Note: the PDK is modified. The flow below ran on ASAP7 with modified .lib files, in which the cells' delays, pin capacitances and power were randomly rescaled. The results are therefore not those of the original ASAP7. The other PDK files (.lef, .gds, wire RC) are unchanged.

===== src/rtl/decode_stage.sv =====
// decode_stage: IF/ID register, combinational RV32 decoder, ID/EX register.
// Two-edge latency from instr_in/stop_in to the decoded outputs.
// Optional build macro: DECODE_UTYPE_EN adds LUI/AUIPC decoding; when it is
// left undefined, both opcodes decode as bubbles.
module decode_stage (
    input  logic        clk,
    input  logic        rstn,
    input  logic [31:0] instr_in,
    input  logic        stop_in,
    output logic [6:0]  opcode,
    output logic [2:0]  funct3,
    output logic [6:0]  funct7,
    output logic [4:0]  srcReg1,
    output logic [4:0]  srcReg2,
    output logic [4:0]  destReg,
    output logic [31:0] imm,
    output logic [1:0]  lwSw,
    output logic [1:0]  aluOp,
    output logic        regWrite,
    output logic        aluSrc,
    output logic        branch,
    output logic        memRead,
    output logic        memWrite,
    output logic        memToReg,
    output logic        stop
);

    typedef enum logic [6:0] {
        OP_LOAD   = 7'b0000011,
        OP_IALU   = 7'b0010011,
        OP_AUIPC  = 7'b0010111,
        OP_STORE  = 7'b0100011,
        OP_RTYPE  = 7'b0110011,
        OP_LUI    = 7'b0110111,
        OP_BRANCH = 7'b1100011
    } opcode_e;

    typedef enum logic [1:0] {
        ALU_ADD    = 2'b00,
        ALU_BRANCH = 2'b01,
        ALU_RTYPE  = 2'b10,
        ALU_ITYPE  = 2'b11
    } alu_op_e;

    typedef struct packed {
        logic [6:0]  opcode;
        logic [2:0]  funct3;
        logic [6:0]  funct7;
        logic [4:0]  rs1;
        logic [4:0]  rs2;
        logic [4:0]  rd;
        logic [31:0] imm;
        logic [1:0]  lw_sw;
        logic [1:0]  alu_op;
        logic        reg_write;
        logic        alu_src;
        logic        branch;
        logic        mem_read;
        logic        mem_write;
        logic        mem_to_reg;
        logic        stop;
    } idex_t;

    logic [31:0] instr_q;
    logic        stop_q;
    idex_t       idex_d;
    idex_t       idex_q;

    logic [6:0]  op;
    logic [4:0]  rs1_f;
    logic [4:0]  rs2_f;
    logic [4:0]  rd_f;
    logic [31:0] imm_i;
    logic [31:0] imm_s;
    logic [31:0] imm_b;
    logic        valid;

    assign op    = instr_q[6:0];
    assign rs1_f = instr_q[19:15];
    assign rs2_f = instr_q[24:20];
    assign rd_f  = instr_q[11:7];
    assign imm_i = {{20{instr_q[31]}}, instr_q[31:20]};
    assign imm_s = {{20{instr_q[31]}}, instr_q[31:25], instr_q[11:7]};
    assign imm_b = {{19{instr_q[31]}}, instr_q[31], instr_q[7],
                    instr_q[30:25], instr_q[11:8], 1'b0};

    // IF/ID register: capture the fetched instruction and stop flag every cycle
    always_ff @(posedge clk or negedge rstn) begin
        if (!rstn) begin
            instr_q <= '0;
            stop_q  <= 1'b0;
        end else begin
            instr_q <= instr_in;
            stop_q  <= stop_in;
        end
    end

    // Decoder: unknown opcodes and stopped entries fall through as all-zero bubbles
    always_comb begin
        idex_d      = '0;
        idex_d.stop = stop_q;
        valid       = 1'b0;
        if (!stop_q) begin
            case (op)
                OP_RTYPE: begin
                    valid            = 1'b1;
                    idex_d.rs1       = rs1_f;
                    idex_d.rs2       = rs2_f;
                    idex_d.rd        = rd_f;
                    idex_d.alu_op    = ALU_RTYPE;
                    idex_d.reg_write = 1'b1;
                end
                OP_IALU: begin
                    valid            = 1'b1;
                    idex_d.rs1       = rs1_f;
                    idex_d.rd        = rd_f;
                    idex_d.imm       = imm_i;
                    idex_d.alu_op    = ALU_ITYPE;
                    idex_d.alu_src   = 1'b1;
                    idex_d.reg_write = 1'b1;
                end
                OP_LOAD: begin
                    valid             = 1'b1;
                    idex_d.rs1        = rs1_f;
                    idex_d.rd         = rd_f;
                    idex_d.imm        = imm_i;
                    idex_d.alu_op     = ALU_ADD;
                    idex_d.alu_src    = 1'b1;
                    idex_d.reg_write  = 1'b1;
                    idex_d.mem_read   = 1'b1;
                    idex_d.mem_to_reg = 1'b1;
                    idex_d.lw_sw      = 2'b01;
                end
                OP_STORE: begin
                    valid            = 1'b1;
                    idex_d.rs1       = rs1_f;
                    idex_d.rs2       = rs2_f;
                    idex_d.imm       = imm_s;
                    idex_d.alu_op    = ALU_ADD;
                    idex_d.alu_src   = 1'b1;
                    idex_d.mem_write = 1'b1;
                    idex_d.lw_sw     = 2'b10;
                end
                OP_BRANCH: begin
                    valid         = 1'b1;
                    idex_d.rs1    = rs1_f;
                    idex_d.rs2    = rs2_f;
                    idex_d.imm    = imm_b;
                    idex_d.alu_op = ALU_BRANCH;
                    idex_d.branch = 1'b1;
                end
`ifdef DECODE_UTYPE_EN
                OP_LUI, OP_AUIPC: begin
                    valid            = 1'b1;
                    idex_d.rd        = rd_f;
                    idex_d.imm       = {instr_q[31:12], 12'b0};
                    idex_d.alu_op    = ALU_ADD;
                    idex_d.alu_src   = 1'b1;
                    idex_d.reg_write = 1'b1;
                end
`endif
                default: valid = 1'b0;
            endcase
        end
        if (valid) begin
            idex_d.opcode = op;
            idex_d.funct3 = instr_q[14:12];
            idex_d.funct7 = instr_q[31:25];
        end
        // Writes to x0 are architecturally discarded, so never request them
        if (rd_f == 5'd0) begin
            idex_d.reg_write = 1'b0;
        end
    end

    // ID/EX register: capture every decoder output every cycle, no stall or flush
    always_ff @(posedge clk or negedge rstn) begin
        if (!rstn) begin
            idex_q <= '0;
        end else begin
            idex_q <= idex_d;
        end
    end

    assign opcode   = idex_q.opcode;
    assign funct3   = idex_q.funct3;
    assign funct7   = idex_q.funct7;
    assign srcReg1  = idex_q.rs1;
    assign srcReg2  = idex_q.rs2;
    assign destReg  = idex_q.rd;
    assign imm      = idex_q.imm;
    assign lwSw     = idex_q.lw_sw;
    assign aluOp    = idex_q.alu_op;
    assign regWrite = idex_q.reg_write;
    assign aluSrc   = idex_q.alu_src;
    assign branch   = idex_q.branch;
    assign memRead  = idex_q.mem_read;
    assign memWrite = idex_q.mem_write;
    assign memToReg = idex_q.mem_to_reg;
    assign stop     = idex_q.stop;

endmodule


===== config.mk =====
export PLATFORM = asap7
export DESIGN_NAME = decode_stage
export DESIGN_NICKNAME = d
export VERILOG_FILES = /design/src/rtl/decode_stage.sv
export SDC_FILE = /design/constraint.sdc
export NUM_CORES = 1
export LEC_CHECK = 0
export ABC_AREA = 1
export BC_NLDM_LIB_FILES = /design/modified/asap7sc7p5t_AO_RVT_FF_nldm_211120.lib /design/modified/asap7sc7p5t_INVBUF_RVT_FF_nldm_220122.lib /design/modified/asap7sc7p5t_OA_RVT_FF_nldm_211120.lib /design/modified/asap7sc7p5t_SIMPLE_RVT_FF_nldm_211120.lib /design/modified/asap7sc7p5t_SEQ_RVT_FF_nldm_220123.lib
export BUFFER_PORTS_ARGS = -buffer_cell BUFx2_ASAP7_75t_R
export CORE_MARGIN = 2
export CORE_UTILIZATION = 30
export CORNER = BC
export DETAILED_ROUTE_END_ITERATION = 7
export HOLD_SLACK_MARGIN = 8.0
export SYNTH_ARGS = -nofsm -noshare
export SYNTH_HDL_FRONTEND = slang
export SYNTH_SLANG_ARGS = --single-unit
export TNS_END_PERCENT = 10

===== constraint.sdc =====
# times in ps, capacitances in fF
create_clock -name clk -period 260 [get_ports clk]
set_clock_uncertainty 20 [all_clocks]
set_input_delay 13 -clock clk [delete_from_list [all_inputs] [get_ports clk]]
set_output_delay 13 -clock clk [all_outputs]
set_load 0.5 [all_outputs]

===== asap7_excerpts/config.mk =====
# Some lines of asap7/config.mk
# The design's config.mk overrides what is set with ?=.
export DONT_USE_CELLS          = *x1p*_ASAP7* *xp*_ASAP7*
export DONT_USE_CELLS          += SDF* ICG*
export IO_PLACER_H             ?= M4
export IO_PLACER_V             ?= M5
export MIN_ROUTING_LAYER       ?= M2
export MIN_CLK_ROUTING_LAYER   ?= M4
export MAX_ROUTING_LAYER       ?= M7

===== asap7_excerpts/tech.lef =====
# Some lines of asap7/lef/asap7_tech_1x_201209.lef
LAYER M1
  TYPE ROUTING ;
  DIRECTION VERTICAL ;
  PITCH 0.036 ;
  WIDTH 0.018 ;
END M1
LAYER M2
  TYPE ROUTING ;
  DIRECTION HORIZONTAL ;
  WIDTH 0.018 ;
  PITCH 0.045 0.036 ;
END M2
LAYER M3
  TYPE ROUTING ;
  DIRECTION VERTICAL ;
  PITCH 0.036 ;
  WIDTH 0.018 ;
END M3
LAYER M4
  TYPE ROUTING ;
  DIRECTION HORIZONTAL ;
  PITCH 0.048 ;
  WIDTH 0.024 ;
END M4
LAYER M5
  TYPE ROUTING ;
  DIRECTION VERTICAL ;
  PITCH 0.048 ;
  WIDTH 0.024 ;
END M5
LAYER M6
  TYPE ROUTING ;
  DIRECTION HORIZONTAL ;
  PITCH 0.064 ;
  WIDTH 0.032 ;
END M6
LAYER M7
  TYPE ROUTING ;
  DIRECTION VERTICAL ;
  PITCH 0.064 ;
  WIDTH 0.032 ;
  TYPE ROUTING ;
  DIRECTION VERTICAL ;
END M7
# Some lines of asap7/lef/asap7sc7p5t_28_R_1x_220121a.lef
SITE asap7sc7p5t
  CLASS CORE ;
  SIZE 0.054 BY 0.270 ;
END asap7sc7p5t

===== asap7_excerpts/setRC.tcl =====
# Some lines of asap7/setRC.tcl
# Resistance in kohm and capacitance in fF, per um of wire. Final timing uses extracted values instead.
set_layer_rc -layer M2 -resistance 4.62311E-02 -capacitance 1.84542E-01
set_layer_rc -layer M3 -resistance 3.63251E-02 -capacitance 1.53955E-01
set_layer_rc -layer M4 -resistance 2.03083E-02 -capacitance 1.89434E-01
set_layer_rc -layer M5 -resistance 1.93005E-02 -capacitance 1.71593E-01
set_layer_rc -layer M6 -resistance 1.18619E-02 -capacitance 1.76146E-01
set_layer_rc -layer M7 -resistance 1.25311E-02 -capacitance 1.47030E-01
set_wire_rc -signal -resistance 3.23151E-02 -capacitance 1.73323E-01
set_wire_rc -clock -resistance 5.13971E-02 -capacitance 1.44549E-01

===== asap7_excerpts/modified/cells.lib =====
/* modified .lib: these are not the original PDK's values */
/* Excerpt of the modified library that the flow read. Cells: for some kinds of gate, the type with
   the most total area after synthesis of the first run. It also covers part of the worst setup path
   after synthesis of the first run. Some of that path's arcs have their delay table, with only the
   index points near the path's slews and loads. The other tables are samples, cut to their first
   index points. Units and nominal conditions, the same in each file, are given once. Other cells,
   attributes and tables are omitted. */
/* /design/modified/asap7sc7p5t_AO_RVT_FF_nldm_211120.lib (modified) */
library (asap7sc7p5t_AO_RVT_FF_nldm_211120) {
  delay_model : table_lookup;
  capacitive_load_unit (1,ff);
  leakage_power_unit : "1pW";
  time_unit : "1ps";
  voltage_unit : "1V";
  nom_voltage : 0.77;
  lu_table_template (delay_template_7x7_x1) {
    variable_1 : input_net_transition;
    variable_2 : total_output_net_capacitance;
  }
  power_lut_template (power_template_7x7_x1) {
    variable_1 : input_transition_time;
    variable_2 : total_output_net_capacitance;
  }
  cell (AOI21x1_ASAP7_75t_R) {
    area : 0.11664;
    leakage_power () {
      value : 90.4877;
    }
    pin (Y) {
      direction : output;
      function : "(!A1 * !B) + (!A2 * !B)";
      max_capacitance : 23.04;
      timing () {
        related_pin : "A2";
        timing_sense : negative_unate;
        timing_type : combinational;
        cell_rise (delay_template_7x7_x1) {
          index_1 ("5, 10, 20");
          index_2 ("0.72, 1.44, 2.88");
          values ( \
            "5.6062, 6.98408, 9.72293", \
            "6.49384, 7.89047, 10.627", \
            "7.83253, 9.44617, 12.4045" \
          );
        }
      }
      internal_power () {
        related_pin : "B";
        when : "(!A1 * !A2)";
        rise_power (power_template_7x7_x1) {
          index_1 ("5, 10");
          index_2 ("0.36, 0.72, 1.44");
          values ( \
            "0.289072, 0.293328, 0.297751", \
            "0.284207, 0.286568, 0.290734" \
          );
        }
      }
    }
    pin (A1) {
      direction : input;
      capacitance : 1.73571;
    }
    pin (A2) {
      direction : input;
      capacitance : 1.52568;
    }
    pin (B) {
      direction : input;
      capacitance : 1.73827;
    }
  }
}
/* /design/modified/asap7sc7p5t_INVBUF_RVT_FF_nldm_220122.lib (modified) */
library (asap7sc7p5t_INVBUF_RVT_FF_nldm_211120) {
  lu_table_template (delay_template_7x7_x1) {
    variable_1 : input_net_transition;
    variable_2 : total_output_net_capacitance;
  }
  power_lut_template (power_template_7x7_x1) {
    variable_1 : input_transition_time;
    variable_2 : total_output_net_capacitance;
  }
  cell (BUFx2_ASAP7_75t_R) {
    area : 0.0729;
    leakage_power () {
      value : 59.1454;
    }
    pin (Y) {
      direction : output;
      function : "A";
      max_capacitance : 92.16;
    }
    pin (A) {
      direction : input;
      capacitance : 0.663598;
    }
  }
  cell (BUFx6f_ASAP7_75t_R) {
    area : 0.1458;
    pin (Y) {
      direction : output;
      function : "A";
      max_capacitance : 184.32;
      timing () {
        related_pin : "A";
        timing_sense : positive_unate;
        timing_type : combinational;
        cell_fall (delay_template_7x7_x1) {
          index_1 ("10, 20, 40, 80");
          index_2 ("11.52, 23.04");
          values ( \
            "13.8411, 17.6257", \
            "16.2201, 20.0026", \
            "19.8323, 23.6964", \
            "24.947, 28.9463" \
          );
        }
      }
    }
    pin (A) {
      direction : input;
      capacitance : 1.53313;
    }
  }
  cell (INVx1_ASAP7_75t_R) {
    area : 0.04374;
    leakage_power () {
      value : 25.1145;
    }
    pin (Y) {
      direction : output;
      function : "!A";
      max_capacitance : 46.08;
      timing () {
        related_pin : "A";
        timing_sense : negative_unate;
        timing_type : combinational;
        cell_rise (delay_template_7x7_x1) {
          index_1 ("5, 10");
          index_2 ("0.72, 1.44");
          values ( \
            "3.7066, 5.11599", \
            "4.76141, 6.31614" \
          );
        }
      }
      internal_power () {
        related_pin : "A";
        rise_power (power_template_7x7_x1) {
          index_1 ("5, 10, 20");
          index_2 ("0.72, 1.44");
          values ( \
            "0.099913, 0.102901", \
            "0.096199, 0.0979974", \
            "0.0974963, 0.098199" \
          );
        }
      }
    }
    pin (A) {
      direction : input;
      capacitance : 0.717902;
    }
  }
}
/* /design/modified/asap7sc7p5t_OA_RVT_FF_nldm_211120.lib (modified) */
library (asap7sc7p5t_OA_RVT_FF_nldm_211120) {
  lu_table_template (delay_template_7x7_x1) {
    variable_1 : input_net_transition;
    variable_2 : total_output_net_capacitance;
  }
  cell (OAI21x1_ASAP7_75t_R) {
    area : 0.11664;
    leakage_power () {
      value : 97.9848;
    }
    pin (Y) {
      direction : output;
      function : "(!A1 * !A2) + (!B)";
      max_capacitance : 46.08;
      timing () {
        related_pin : "A1";
        timing_sense : negative_unate;
        timing_type : combinational;
        cell_rise (delay_template_7x7_x1) {
          index_1 ("5, 10");
          index_2 ("0.72, 1.44, 2.88");
          values ( \
            "7.54786, 9.44464, 13.1145", \
            "9.03822, 10.9052, 14.5864" \
          );
        }
      }
    }
    pin (A1) {
      direction : input;
      capacitance : 1.68533;
    }
    pin (A2) {
      direction : input;
      capacitance : 1.46733;
    }
    pin (B) {
      direction : input;
      capacitance : 1.87529;
    }
  }
}
/* /design/modified/asap7sc7p5t_SIMPLE_RVT_FF_nldm_211120.lib (modified) */
library (asap7sc7p5t_SIMPLE_RVT_FF_nldm_250407) {
  lu_table_template (delay_template_7x7) {
    variable_1 : input_net_transition;
    variable_2 : total_output_net_capacitance;
  }
  cell (AND2x2_ASAP7_75t_R) {
    area : 0.08748;
    pin (Y) {
      direction : output;
      function : "(A * B)";
      max_capacitance : 92.16;
      timing () {
        related_pin : "B";
        timing_sense : positive_unate;
        timing_type : combinational;
        cell_rise (delay_template_7x7) {
          index_1 ("20, 40");
          index_2 ("1.44, 2.88");
          values ( \
            "14.1922, 16.0916", \
            "16.872, 18.8098" \
          );
        }
      }
    }
    pin (A) {
      direction : input;
      capacitance : 0.678632;
    }
    pin (B) {
      direction : input;
      capacitance : 0.692413;
    }
  }
  cell (AND2x4_ASAP7_75t_R) {
    area : 0.1458;
    cell_leakage_power : 122.465;
    leakage_power () {
      value : 122.465;
    }
    pin (Y) {
      direction : output;
      function : "(A * B)";
      max_capacitance : 184.32;
    }
    pin (A) {
      direction : input;
      capacitance : 1.35395;
    }
    pin (B) {
      direction : input;
      capacitance : 1.30476;
    }
  }
  cell (NAND2x1_ASAP7_75t_R) {
    area : 0.08748;
    cell_leakage_power : 100.041;
    leakage_power () {
      value : 100.041;
    }
    pin (Y) {
      direction : output;
      function : "(!A) + (!B)";
      max_capacitance : 46.08;
      timing () {
        related_pin : "A";
        timing_sense : negative_unate;
        timing_type : combinational;
        cell_fall (delay_template_7x7) {
          index_1 ("5, 10");
          index_2 ("2.88, 5.76");
          values ( \
            "7.88104, 12.4117", \
            "8.70948, 13.2647" \
          );
        }
      }
    }
    pin (A) {
      direction : input;
      capacitance : 1.40267;
    }
    pin (B) {
      direction : input;
      capacitance : 1.40471;
    }
  }
  cell (NOR2x2_ASAP7_75t_R) {
    area : 0.1458;
    cell_leakage_power : 67.8937;
    leakage_power () {
      value : 67.8937;
    }
    pin (Y) {
      direction : output;
      function : "(!A * !B)";
      max_capacitance : 92.16;
      timing () {
        related_pin : "B";
        timing_sense : negative_unate;
        timing_type : combinational;
        cell_fall (delay_template_7x7) {
          index_1 ("20, 40");
          index_2 ("5.76, 11.52");
          values ( \
            "14.6445, 21.0915", \
            "18.7236, 26.7129" \
          );
        }
      }
    }
    pin (A) {
      direction : input;
      capacitance : 2.84622;
    }
    pin (B) {
      direction : input;
      capacitance : 3.00588;
    }
  }
  cell (OR2x2_ASAP7_75t_R) {
    area : 0.08748;
    cell_leakage_power : 77.9633;
    leakage_power () {
      value : 77.9633;
    }
    pin (Y) {
      direction : output;
      function : "(A) + (B)";
      max_capacitance : 92.16;
      timing () {
        related_pin : "A";
        timing_sense : positive_unate;
        timing_type : combinational;
        cell_rise (delay_template_7x7) {
          index_1 ("5, 10");
          index_2 ("1.44, 2.88, 5.76");
          values ( \
            "9.99859, 11.6473, 14.5538", \
            "11.0911, 12.7355, 15.6474" \
          );
        }
      }
    }
    pin (A) {
      direction : input;
      capacitance : 0.832473;
    }
    pin (B) {
      direction : input;
      capacitance : 0.829461;
    }
  }
  cell (TIEHIx1_ASAP7_75t_R) {
    area : 0.04374;
    cell_leakage_power : 0.812955;
    leakage_power () {
      value : 0.812955;
    }
    pin (H) {
      direction : output;
      function : "1";
    }
  }
}
/* /design/modified/asap7sc7p5t_SEQ_RVT_FF_nldm_220123.lib (modified) */
library (asap7sc7p5t_SEQ_RVT_FF_nldm_220123) {
  lu_table_template (delay_template_7x7) {
    variable_1 : input_net_transition;
    variable_2 : total_output_net_capacitance;
  }
  power_lut_template (passive_power_template_7x1) {
    variable_1 : input_transition_time;
  }
  cell (DFFASRHQNx1_ASAP7_75t_R) {
    area : 0.37908;
    leakage_power () {
      value : 141.097;
    }
    pin (QN) {
      direction : output;
      function : "IQN";
      max_capacitance : 46.08;
      timing () {
        related_pin : "CLK";
        timing_sense : non_unate;
        timing_type : rising_edge;
        cell_rise (delay_template_7x7) {
          index_1 ("5, 10, 20");
          index_2 ("5.76, 11.52");
          values ( \
            "45.9064, 59.406", \
            "47.1577, 60.6877", \
            "49.3805, 62.9054" \
          );
        }
      }
    }
    pin (CLK) {
      direction : input;
      capacitance : 0.679255;
      internal_power () {
        when : "(!D * !RESETN * !SETN * !QN)";
        rise_power (passive_power_template_7x1) {
          index_1 ("5, 10");
          values ( \
            "0.20739, 0.204389" \
          );
        }
      }
    }
    pin (D) {
      direction : input;
      capacitance : 0.841629;
    }
    pin (RESETN) {
      direction : input;
      capacitance : 1.08393;
    }
    pin (SETN) {
      direction : input;
      capacitance : 1.57202;
    }
    ff (IQN,IQNN) {
      clear : "!SETN";
      clocked_on : "CLK";
      next_state : "!D";
      preset : "!RESETN";
    }
  }
}

(results with the modified .lib)
# Cells and area after synthesis of the first run, for the excerpt's cell types

Instances and area:

| cell type                     | count | area (sq um) |
|---|---|---|
| DFFASRHQNx1                   | 81    | 30.705 |
| AOI21x1                       | 29    | 3.383 |
| INVx1                         | 64    | 2.799 |
| BUFx2                         | 29    | 2.114 |
| NOR2x2                        | 6     | 0.875 |
| NAND2x1                       | 6     | 0.525 |
| AND2x4                        | 3     | 0.437 |
| AND2x2                        | 2     | 0.175 |
| BUFx6f                        | 1     | 0.146 |
| OAI21x1                       | 1     | 0.117 |
| OR2x2                         | 1     | 0.087 |
| TIEHIx1                       | 1     | 0.044 |
| types not in the excerpt (13) | 25    | 2.741 |
| total                         | 249   | 44.148 |

# Slew, load and delay along the worst setup path after synthesis of the first run

OpenSTA, ideal clock, no wires.

Kind: register to register
Launch clock arrival: 0.0 ps

Arc by arc:

| cell type   | pins      | transitions  | input transition (ps) | fanout | output load (fF) | arc delay (ps) | output arrival (ps) |
|---|---|---|---|---|---|---|---|
| DFFASRHQNx1 | CLK -> QN | rise -> rise | 0.0                   | 6      | 6.06             | 45.3           | 45.3 |
| AND2x2      | B -> Y    | rise -> rise | 37.3                  | 1      | 1.40             | 16.5           | 61.8 |
| NAND2x1     | A -> Y    | rise -> fall | 6.9                   | 3      | 4.09             | 10.1           | 71.9 |
| AOI21x1     | A1 -> Y   | fall -> rise | 16.5                  | 6      | 6.09             | 17.5           | 89.4 |
| NOR2x2      | B -> Y    | rise -> fall | 31.2                  | 5      | 8.98             | 21.0           | 110.5 |
| BUFx6f      | A -> Y    | fall -> fall | 27.1                  | 10     | 15.26            | 18.7           | 129.2 |
| AOI21x1     | A2 -> Y   | fall -> rise | 13.2                  | 1      | 0.84             | 7.2            | 136.4 |

Arrival: 136.4 ps
Data required time: 227.6 ps
Setup slack: 91.2 ps

(results with the modified .lib)
==> summary.md, run 1 <==
| Metric | Value |
|---|---|
| Status | finished clean |
| Grt M4 use | 2.933% |
| M3 Track Usage GR | 9.506% |
| Setup CP Type | register to register |
| DRC Markers | 0 |
| CP startpoint | instr_q[4] |
| Placed cell count | 497 |
| Die Span X | 16.13 um |
| Pin count of the biggest net entering global routing | 37 |
| Multi-input gate area | 7.742 um2 |
| Critical Path Sink Type | register |
| Core ar. | 143.1 um2 |
| Final Util | 51.71% |
| Drt wl/cell | 1.532 um |
| Pwr/cell area | 8222 nW/um2 |
| Worst min-delay path startpoint | instr_q[12] |
| CTS tree | built |
| Cell Area, Synth | 44.15 um2 |
| Die Ht | 16.13 um |
| Slowest-stage cell, CP | DFFASRHQNx1 |
| I/O Buffers | 107 |
| Top Usage Layer GRT | M3 |
| Post-synthesis cell count | 249 |
| Register area | 30.71 um2 |
| Cell mode on critical path | AOI21x1 |
| Max Cap Viol | 0 |
| Critical path data arrival time | 199 ps |
| GPL Wtd Cong | 0.5261 |
| Fill cell count | 709 |
| RSZ-0062 raised after global routing | no |
| Fin cells | 741 |
| CP startpoint kind | register |
| Most frequent cells in the layout | BUFx2 (336), DFFASRHQNx1 (81), TIEHIx1 (81) |
| Most common cell after layout, fill and taps aside | BUFx2 |
| Drt first pass iters | 4 |
| VDD IR-drop max | 2.686 mV |
| CTS Buffer Depth | 2 |
| CP peak stage delay | 50 ps |
| Post-CTS Setup Inserts | 0 |
| Fmax | 5165 MHz |
| Initial DRC Count | 54 |
| Hold slack | 7.489 ps |
| Worst-path fanout max | 12 |
| GR Util M2 | 8.733% |
| Clock Pin Slew Worst Setup and Hold Paths | 16 ps |
| Req. time, crit path | 266 ps |
| Root Driver | BUFx4 |
| DR vias/cell | 4.725 |
| Initial core utilization | 30.86% |
| Vias in the first global route | 3,066 |
| Slew HR | 64.42% |
| Total gr overflow | 0 |
| Routed wire length | 1135 um |
| Endpoints failing setup | 0 |
| Worst-Skew Late Latency | 38 ps |
| Leak Pwr | 24.23 nW |
| Slew @ Worst Pin | 113.8 ps |
| Clk sinks | 81 |
| Hold Path Class | register to register |
| # IOs | 110 |
| DPL Wire Length | 733.9 um |
| Die area | 260.2 um2 |
| Antenna diodes | 0 |
| Crit-path cells | AND2x2 -> NAND2x1 -> AOI21x1 -> NOR2x2 -> BUFx6f -> AOI21x1 |
| R2R Path Start | instr_q[4] |
| Layout cell share with drive strength beyond 1 | 57.12% |
| First-pass GRT wire length | 1562 um |
| Final Slew Violations | 0 |
| Power consumption | 0.0006082 W |
| Sequential area share after synthesis | 69.55% |
| Final Hold Fails | 0 |
| Yosys reg bits | 81 |
| H-tree depth | 3 |
| Distinct cells, synth | 25 |
| CTS Buf Count | 9 |
| Total track usage | 4.759% |
| Nets | 684 |
| Post-route ant nets | 0 |
| Period utilization | 74.47% |
| Via Count | 3,501 |
| P&R area growth vs syn | 67.57% |
| Min Clock Period, post-route | 193.6 ps |
| Yosys warnings | 1 |
| Setup TNS Final | 0 ps |
| # rows | 44 |
| Syn_area_per_cell | 0.1773 um2 |
## per-stage QoR
stage | setup WS, ps | cell area, um2
after floorplan | 91.20 | 47.69
after CTS | 66.15 | 64.94
after global placement | 71.10 | 55.91
after global routing | 58.96 | 73.98
after detailed placement | 69.26 | 55.91
final | 66.38 | 73.98
## worst max-delay path: cells and delay by family, from the launching register on
family | cells | cell delay [ps]
DFF | 1 | 50
AOI/OAI and AO/OA | 2 | 28
buffers and inverters | 1 | 22
and+or+nand+nor | 3 | 54
## cell type report
cell class | instances | share of cell area (%)
Tap cell | 88 | 3.469
Inverter | 66 | 3.942
Clock inverter | 5 | 0.4730
Multi-Input combinational cell | 67 | 10.47
Timing Repair Buffer | 341 | 33.86
Tie cell | 83 | 4.907
Clock buffer | 10 | 1.380
Sequential cell | 81 | 41.51
## worst paths after layout
check / cells after the start / to / slack [ps]
worst max-delay path: 6 / srcReg1[2] / 66
worst min-delay path: 1 / funct3[0] / 7
worst max register to register: 6 / srcReg1[2] / 66
worst min register to register: 1 / funct3[0] / 7
max in group asynchronous: 7 / funct7[6] / 175
min in group asynchronous: 7 / instr_q[11] / 14
## power breakdown
group	total [W]	internal (W)	switching, W
logic	0.000125	0.0000616	0.0000632
clock network	0.000275	0.0000827	0.000193
registers	0.000208	0.000195	0.0000126
total	0.000608	0.000340	0.000268
## kinds of logic after synthesis
group	count (synthesis)	share of synthesized area (%)
AO/OA/AOI/OAI	36	9.610
flip-flops	81	69.55
AND/OR/NAND/NOR	31	7.926
other	2	0.1982
buffers and inverters	99	12.71
## flip-flops by register name (all words and copies together), names as in the netlist
register  flops
aluOp         1
aluSrc        1
branch        1
destReg       5
funct3        3
funct7        7
imm          13
instr_q      32
lwSw          2
opcode        3
regWrite      1
srcReg1       5
srcReg2       5
stop          1
stop_q        1
## cells in the mapped netlist, drive strengths merged
| cell type | count | area (um2) |
|---|---|---|
| AND3 | 3 | 0.2624 |
| AO22 | 5 | 0.6561 |
| AND4 | 2 | 0.2187 |
| AOI21 | 29 | 3.383 |
| NAND3 | 1 | 0.1604 |
| INV | 66 | 2.916 |
| BUF | 33 | 2.697 |
| TIELO | 1 | 0.04374 |
| AND5 | 1 | 0.1166 |
| NAND2 | 8 | 0.8165 |
| AO21 | 1 | 0.08748 |
| DFFASRHQN | 81 | 30.71 |
| AND2 | 5 | 0.6124 |
| OR2 | 1 | 0.08748 |
| OAI21 | 1 | 0.1166 |
| TIEHI | 1 | 0.04374 |
| NOR2 | 10 | 1.225 |
## layer usage
layer / part of all wire, % / routed length [um]
M7: 0 / 0
M6: 0 / 0
M5: 5.1 / 58
M4: 11 / 123
M3: 51 / 583
M2: 33 / 369
## what timing repair did
| item | CTS | global route |
|---|---|---|
| hold buffers | 105 | 124 |
| gates resized for setup | 0 | 0 |
| endpoints found under the hold margin | 71 | 32 |
Power figures use the tool's default switching activity.
==> inputs of run 2 (changes only) <==
- ABC_AREA: 1 -> 0
- clock period: 260 -> 196 ps (I/O delays scaled with it)
(results with the modified .lib)
==> summary.md, run 2 <==
| Metric | Value |
|---|---|
| GPL Wtd Cong | 0.5540 (+5.3%) |
| Sequential area share after synthesis | 73.43% (+3.9 points) |
| Nets | 662 (-3.2%) |
| Final instance area | 71.27 um2 (-3.7%) |
| Die Ht | 15.81 um (-2.0%) |
| Vias in the first global route | 2,837 (-7.5%) |
| Initial DRC Count | 141 (+160%) |
| Status | finished clean |
| Post-DP Area | 53.54 um2 (-4.3%) |
| Fmax | 5905 MHz (+14%) |
| DR vias/cell | 4.713 (-0.25%) |
| WP buf/inv | 0 (-1) |
| First-pass GRT wire length | 1409 um (-9.8%) |
| Leak Pwr | 22.24 nW (-8.2%) |
| Endpoints failing setup | 0 (unchanged) |
| RSZ-0062 raised after global routing | no |
| Worst-Skew Late Latency | 39 ps (about the same) |
| Pwr/cell area | 11,230 nW/um2 (+37%) |
| Final Slew Violations | 0 (unchanged) |
| Setup TNS Final | 0 ps (unchanged) |
| Core ar. | 136.0 um2 (-4.9%) |
| CTS tree | built |
| Fin cells | 718 (-3.1%) |
| Yosys warnings | 1 (unchanged) |
| Most frequent cells in the layout | BUFx2 (331), DFFASRHQNx1 (81), TIEHIx1 (81) |
| Commonest cells post-synth | DFFASRHQNx1 (81), INVx1 (57), NOR2x1 (31) |
| CTS Buffer Depth | 2 (unchanged) |
| Top cells by area, synth | DFFASRHQNx1 (73%), NOR2x1 (6.5%), INVx1 (6.0%) |
| Worst-path fanout max | 17 (+5) |
| Power consumption | 0.0008006 W (+32%) |
| Drt wl/cell | 1.435 um (-6.3%) |
| Drt first pass iters | 2 (-2) |
| Initial core utilization | 30.74% (-0.12 points) |
| Most common cell after layout, fill and taps aside | BUFx2 |
| P&R area growth vs syn | 70.43% |
| I/O Buffers | 107 (unchanged) |
| Post-synthesis cell count | 233 (-6.4%) |
| Critical path data arrival time | 176 ps (-24 ps) |
| Final Hold Fails | 0 (unchanged) |
| Dpl ws | 28.43 ps (-40.82 ps) |
| Root Driver | BUFx4 |
| Die Span X | 15.81 um (-2.0%) |
| Yosys top cell by area | DFFASRHQNx1 |
| Post-CTS Setup Inserts | 0 (unchanged) |
| # IOs | 110 (unchanged) |
| DRC Markers | 0 (unchanged) |
| Async set-reset flop share out of synthesis | 100.0% (unchanged) |
| H-tree depth | 3 (unchanged) |
| Cell mode on critical path | NOR2x1 |
| CP peak stage delay | 43 ps (-7 ps) |
| Crit path max-delay family | simple AND/OR/NAND/NOR gates |
| Slowest-stage cell, CP | AND4x2 |
| Period utilization | 86.40% (+12 points) |
| Share of the synthesized area in the top cell type | 73.43% (+3.9 points) |
| Post-route ant nets | 0 (unchanged) |
| Via Count | 3,384 (-3.3%) |
| Most frequent cell after synthesis | DFFASRHQNx1 |
| Antenna diodes | 0 (unchanged) |
| Die area | 249.8 um2 (-4.0%) |
| VDD IR-drop max | 4.302 mV (+60%) |
| Total track usage | 4.545% (-0.21 points) |
| # rows | 43 (-2.3%) |
| CTS Buf Count | 9 (unchanged) |
| Largest register FFs | 32 (unchanged) |
| Slew @ Worst Pin | 80.25 ps (-33.60 ps) |
| Syn_area_per_cell | 0.1795 um2 (+1.2%) |
| Clk sinks | 81 (unchanged) |
| Final WS setup | 26.66 ps (-39.72 ps) |
| Distinct cells, synth | 21 (-16%) |
| Cell Area, Synth | 41.82 um2 (-5.3%) |
| Yosys reg bits | 81 (unchanged) |
| Pin count of the biggest net entering global routing | 33 (-11%) |
| Layout cell share with drive strength beyond 1 | 57.12% (about the same) |
| Slew HR | 74.92% (+10 points) |
| Req. time, crit path | 202 ps (-64 ps) |
| Clock Pin Slew Worst Setup and Hold Paths | 16 ps (about the same) |
| Setup CP Type | register to register |
| Placed cell count | 478 (-3.8%) |
| Ys flop type | DFFASRHQNx1 |
| Crit-path cells | NOR2x1 -> AND4x2 -> NAND2x2 -> NOR2x1 |
| CP startpoint kind | register |
| Total gr overflow | 0 (unchanged) |
| Max Cap Viol | 0 (unchanged) |
| Register name with the most flops | instr_q |
| Routed wire length | 1030 um (-9.3%) |
| Hold Path Class | input pin to register |
| Min Clock Period, post-route | 169.3 ps (-24.28 ps) |
| Critical Path Sink Type | register |
| DPL Wire Length | 692 um (-5.7%) |
## run 2: cell families (layout without fill, tap and decap cells)
family,after synthesis,after routing,share of synthesized area (%)
AOI/OAI and AO/OA,11,11,3.208
other,2,83,0.2092
buffers and inverters,88,406,11.75
and+or+nand+nor,51,51,11.40
DFF,81,81,73.43
## run 2: layout make-up
class | count | area [um2]
inverters | 57 | 2.493
well taps | 86 | 2.508
repair buffers | 333 | 24.42
flip-flops and latches | 81 | 30.71
fillers | 701 | 64.78
clock inverters | 6 | 0.3791
tie cells | 83 | 3.630
clock buffers | 10 | 1.021
multi-input cells | 62 | 6.109
## run 2: power by group
group	switching [W]	internal, W	leakage, nW
Clock	0.000257	0.000110	0.693
Combinational	0.0000814	0.0000794	15.1
Sequential	0.0000147	0.000259	6.46
Total	0.000353	0.000448	22.2
## run 2: routing by layer
metal | wire length, um | part of all wire [%] | global-route usage [%]
M3 | 528 | 51 | 9.380
M7 | 0 | 0 | 0
M2 | 331 | 32 | 8.377
M4 | 95 | 9.2 | 2.237
M6 | 0 | 0 | 0
M5 | 75 | 7.3 | 2.312
## run 2: worst paths after layout
path                                to  slack [ps]         start  cells past startpoint
hold / removal             instr_q[24]           4  instr_in[24]                      7
min in group asynchronous  instr_q[16]           9          rstn                      7
max in group asynchronous   destReg[0]          78          rstn                      8
hold reg to reg                   stop           9        stop_q                      1
setup reg to reg             funct3[2]          27    instr_q[1]                      4
setup / recovery             funct3[2]          27    instr_q[1]                      4
## run 2: tightest hold or removal path, cell delays in order
cell and delay [ps]:
BUFx2 8, BUFx2 9, BUFx2 9, BUFx2 9, BUFx2 9, BUFx2 9
BUFx2 9
## run 2: timing repair
item / in CTS / in global routing
gates resized for setup: 0 / 0
hold endpoints to repair: 114 / 33
setup endpoints to repair: 0 / 0
hold buffers: 104 / 120
## run 2: through the flow
| stage | utilization (%) | hold slack [ps] |
|---|---|---|
| after floorplan | - | -24.06 |
| after global placement | 39.35 | -9.499 |
| after detailed placement | 39.35 | -9.486 |
| after CTS | 45.95 | -33.16 |
| after global routing | 52.38 | 3.218 |
| final | 52.38 | 4.345 |
==> inputs of run 3 (changes only) <==
==> constraint.sdc (replaced) <==
# times in ps, capacitances in fF
create_clock -name clk -period 196 [get_ports clk]
set_clock_uncertainty 20 [all_clocks]
set_input_delay 19.6 -clock clk [delete_from_list [all_inputs] [get_ports clk]]
set_output_delay 19.6 -clock clk [all_outputs]
set_load 0.5 [all_outputs]
(results with the modified .lib)
==> summary.md, run 3 (synthesis gave the netlist of run 2 again) <==
| Metric | Value |
|---|---|
| Crit-path cells | NOR2x1 -> AND4x2 -> NAND2x2 -> NOR2x1 |
| R2R Path Start | instr_q[1] |
| Layout cell share with drive strength beyond 1 | 55.79% (-1.3 points) |
| Antenna diodes | 0 (unchanged) |
| P&R area growth vs syn | 67.26% |
| # rows | 43 (unchanged) |
| Worst-Skew Late Latency | 38 ps (about the same) |
| Pwr/cell area | 11,410 nW/um2 (+1.6%) |
| Slew HR | 72.58% (-2.3 points) |
| Worst-path fanout max | 17 (unchanged) |
| Slew @ Worst Pin | 87.75 ps (+7.508 ps) |
| Most common cell after layout, fill and taps aside | BUFx2 |
| Vias in the first global route | 2,886 (+1.7%) |
| Initial DRC Count | 106 (-25%) |
| CTS Buf Count | 9 (unchanged) |
| H-tree depth | 3 (unchanged) |
| Drt wl/cell | 1.439 um (+0.32%) |
| Final WS setup | 21.46 ps (-5.195 ps) |
| Switching power | 0.0003461 W (-1.8%) |
| Most frequent cells in the layout | BUFx2 (312), DFFASRHQNx1 (81), TIEHIx1 (81) |
| Sw frac | 43.37% (-0.68 points) |
| M3 Wirelength | 513 um (-2.8%) |
| DR vias/cell | 4.728 (+0.32%) |
| R2R Setup Slk | 21 ps (-5 ps) |
| Min Clock Period, post-route | 174.5 ps (+5.195 ps) |
| Total gr overflow | 0 (unchanged) |
| Routed M2 length | 319 um (-3.6%) |
| Power consumption | 0.0007981 W (-0.31%) |
| Worst min-delay path startpoint | instr_q[15] |
| Dpl ws | 30.38 ps (+1.947 ps) |
| Clock Pin Slew Worst Setup and Hold Paths | 17 ps (about the same) |
| VDD IR-drop max | 4.349 mV (+1.1%) |
| Reg2reg end | funct7[0] |
| M4 routed WL | 93 um (-2.1%) |
| Die Span X | 15.81 um (unchanged) |
| CTS Buffer Depth | 2 (unchanged) |
| Req. time, crit path | 202 ps (about the same) |
| CP peak stage delay | 43 ps (about the same) |
| Int Pwr | 0.0004520 W (+0.90%) |
| Core ar. | 136.0 um2 (unchanged) |
| # IOs | 110 (unchanged) |
| Setup TNS Final | 0 ps (unchanged) |
| Nets | 643 (-2.9%) |
| First-pass GRT wire length | 1414 um (+0.35%) |
| Worst reg2reg path depth | 4 (unchanged) |
| Post-CTS Setup Inserts | 0 (unchanged) |
| Drt first pass iters | 4 (+2) |
| Routed wire length | 1006 um (-2.3%) |
| Die area | 249.8 um2 (unchanged) |
| I/O Buffers | 107 (unchanged) |
| WP buf/inv | 0 (unchanged) |
| Register name with the most flops | instr_q |
| CP startpoint kind | register |
| Combinational Power Share | 19.2% (-0.9 points) |
| Cell mode on critical path | NOR2x1 |
| Critical Path Sink Type | register |
| Largest register FFs | 32 (unchanged) |
| DPL Wire Length | 698 um (+0.87%) |
| Final Hold Fails | 0 (unchanged) |
| Clock power share | 46.6% (+0.9 points) |
| Setup CP Type | register to register |
| Fill cell count | 685 (-2.3%) |
| RSZ-0062 raised after global routing | no |
| Pin count of the biggest net entering global routing | 41 (+24%) |
| CTS tree | built |
| Final Slew Violations | 0 (unchanged) |
| Slowest-stage cell, CP | AND4x2 |
| Total track usage | 4.532% (-0.013 points) |
| GPL Wtd Cong | 0.5517 (-0.42%) |
| WHS Endpoint | srcReg1[0] |
| Max Cap Viol | 0 (unchanged) |
| Period utilization | 89.05% (+2.7 points) |
| Root Driver | BUFx4 |
| Post-route ant nets | 0 (unchanged) |
| Fmax | 5730 MHz (-3.0%) |
| Via Count | 3,305 (-2.3%) |
| Status | finished clean |
| Top sig layer | M5 |
| Initial core utilization | 30.74% (unchanged) |
| Clk sinks | 81 (unchanged) |
| Endpoints failing setup | 0 (unchanged) |
| Reg power frac | 34.3% (about the same) |
| Hold depth | 1 (-6) |
| Leak Pwr | 21.72 nW (-2.4%) |
| DRC Markers | 0 (unchanged) |
| Die Ht | 15.81 um (unchanged) |
| Crit path max-delay family | simple AND/OR/NAND/NOR gates |
| Critical path data arrival time | 181 ps (+5 ps) |
| Hold slack | 10.38 ps (+6.037 ps) |
| Hold Path Class | register to register |
[run 3: timing repair]
action                                  CTS  global route
gates resized for setup                   0             0
hold buffers                            101           104
hold endpoints to repair                115            26
endpoints found under the setup margin    0             0
[run 3: worst max path at each step]
stage | startpoint | slack [ps] | cells past startpoint | to
detailed placement | instr_q[1] | 30 | 4 | funct3[0]
floorplan | instr_q[5] | 49 | 5 | funct7[0]
global route | instr_q[0] | 19 | 4 | funct7[0]
CTS | instr_q[1] | 28 | 4 | imm[11]
global placement | instr_q[1] | 31 | 4 | imm[11]
finish | instr_q[1] | 21 | 4 | funct7[0]
[run 3: stage by stage]
stage	instances	cell area, um2	util (%)
finish	699	69.94	51.41
global route	699	69.94	51.41
CTS	595	62.36	45.84
detailed placement	478	53.54	39.35
global placement	478	53.54	39.35
floorplan	314	45.36	-
[run 3: worst reg2reg max path, stage delays in order (launching register included)]
cell	delay, ps
DFFASRHQNx1	37
NOR2x1	9
AND4x2	43
NAND2x2	30
NOR2x1	25
[run 3: final cells by class]
cell class	count	area, um2	area share [%]
timing repair buffer	314	23.04	32.94
inverter	57	2.493	3.565
tap	86	2.508	3.586
clock inverter	5	0.3353	0.4795
clock buffer	11	1.123	1.605
sequential	81	30.71	43.90
multi-input combinational	62	6.109	8.735
tie	83	3.630	5.191
[run 3: layer usage]
layer	vias up	global-route usage, %
M6	0	0
M3	175	9.429
M7	-	0
M5	0	2.673
M1	1314	-
M4	71	1.682
M2	1745	8.442
[run 3: power groups by stage]
stage / Combinational [W] / Sequential (W) / Clock, W
final: 0.000153 / 0.000274 / 0.000372
after global routing: 0.000162 / 0.000274 / 0.000394
after CTS: 0.000111 / 0.000274 / 0.000376
after detailed placement: 0.0000714 / 0.000280 / 0
after global placement: 0.0000706 / 0.000280 / 0
after floorplan: 0.0000374 / 0.000278 / 0
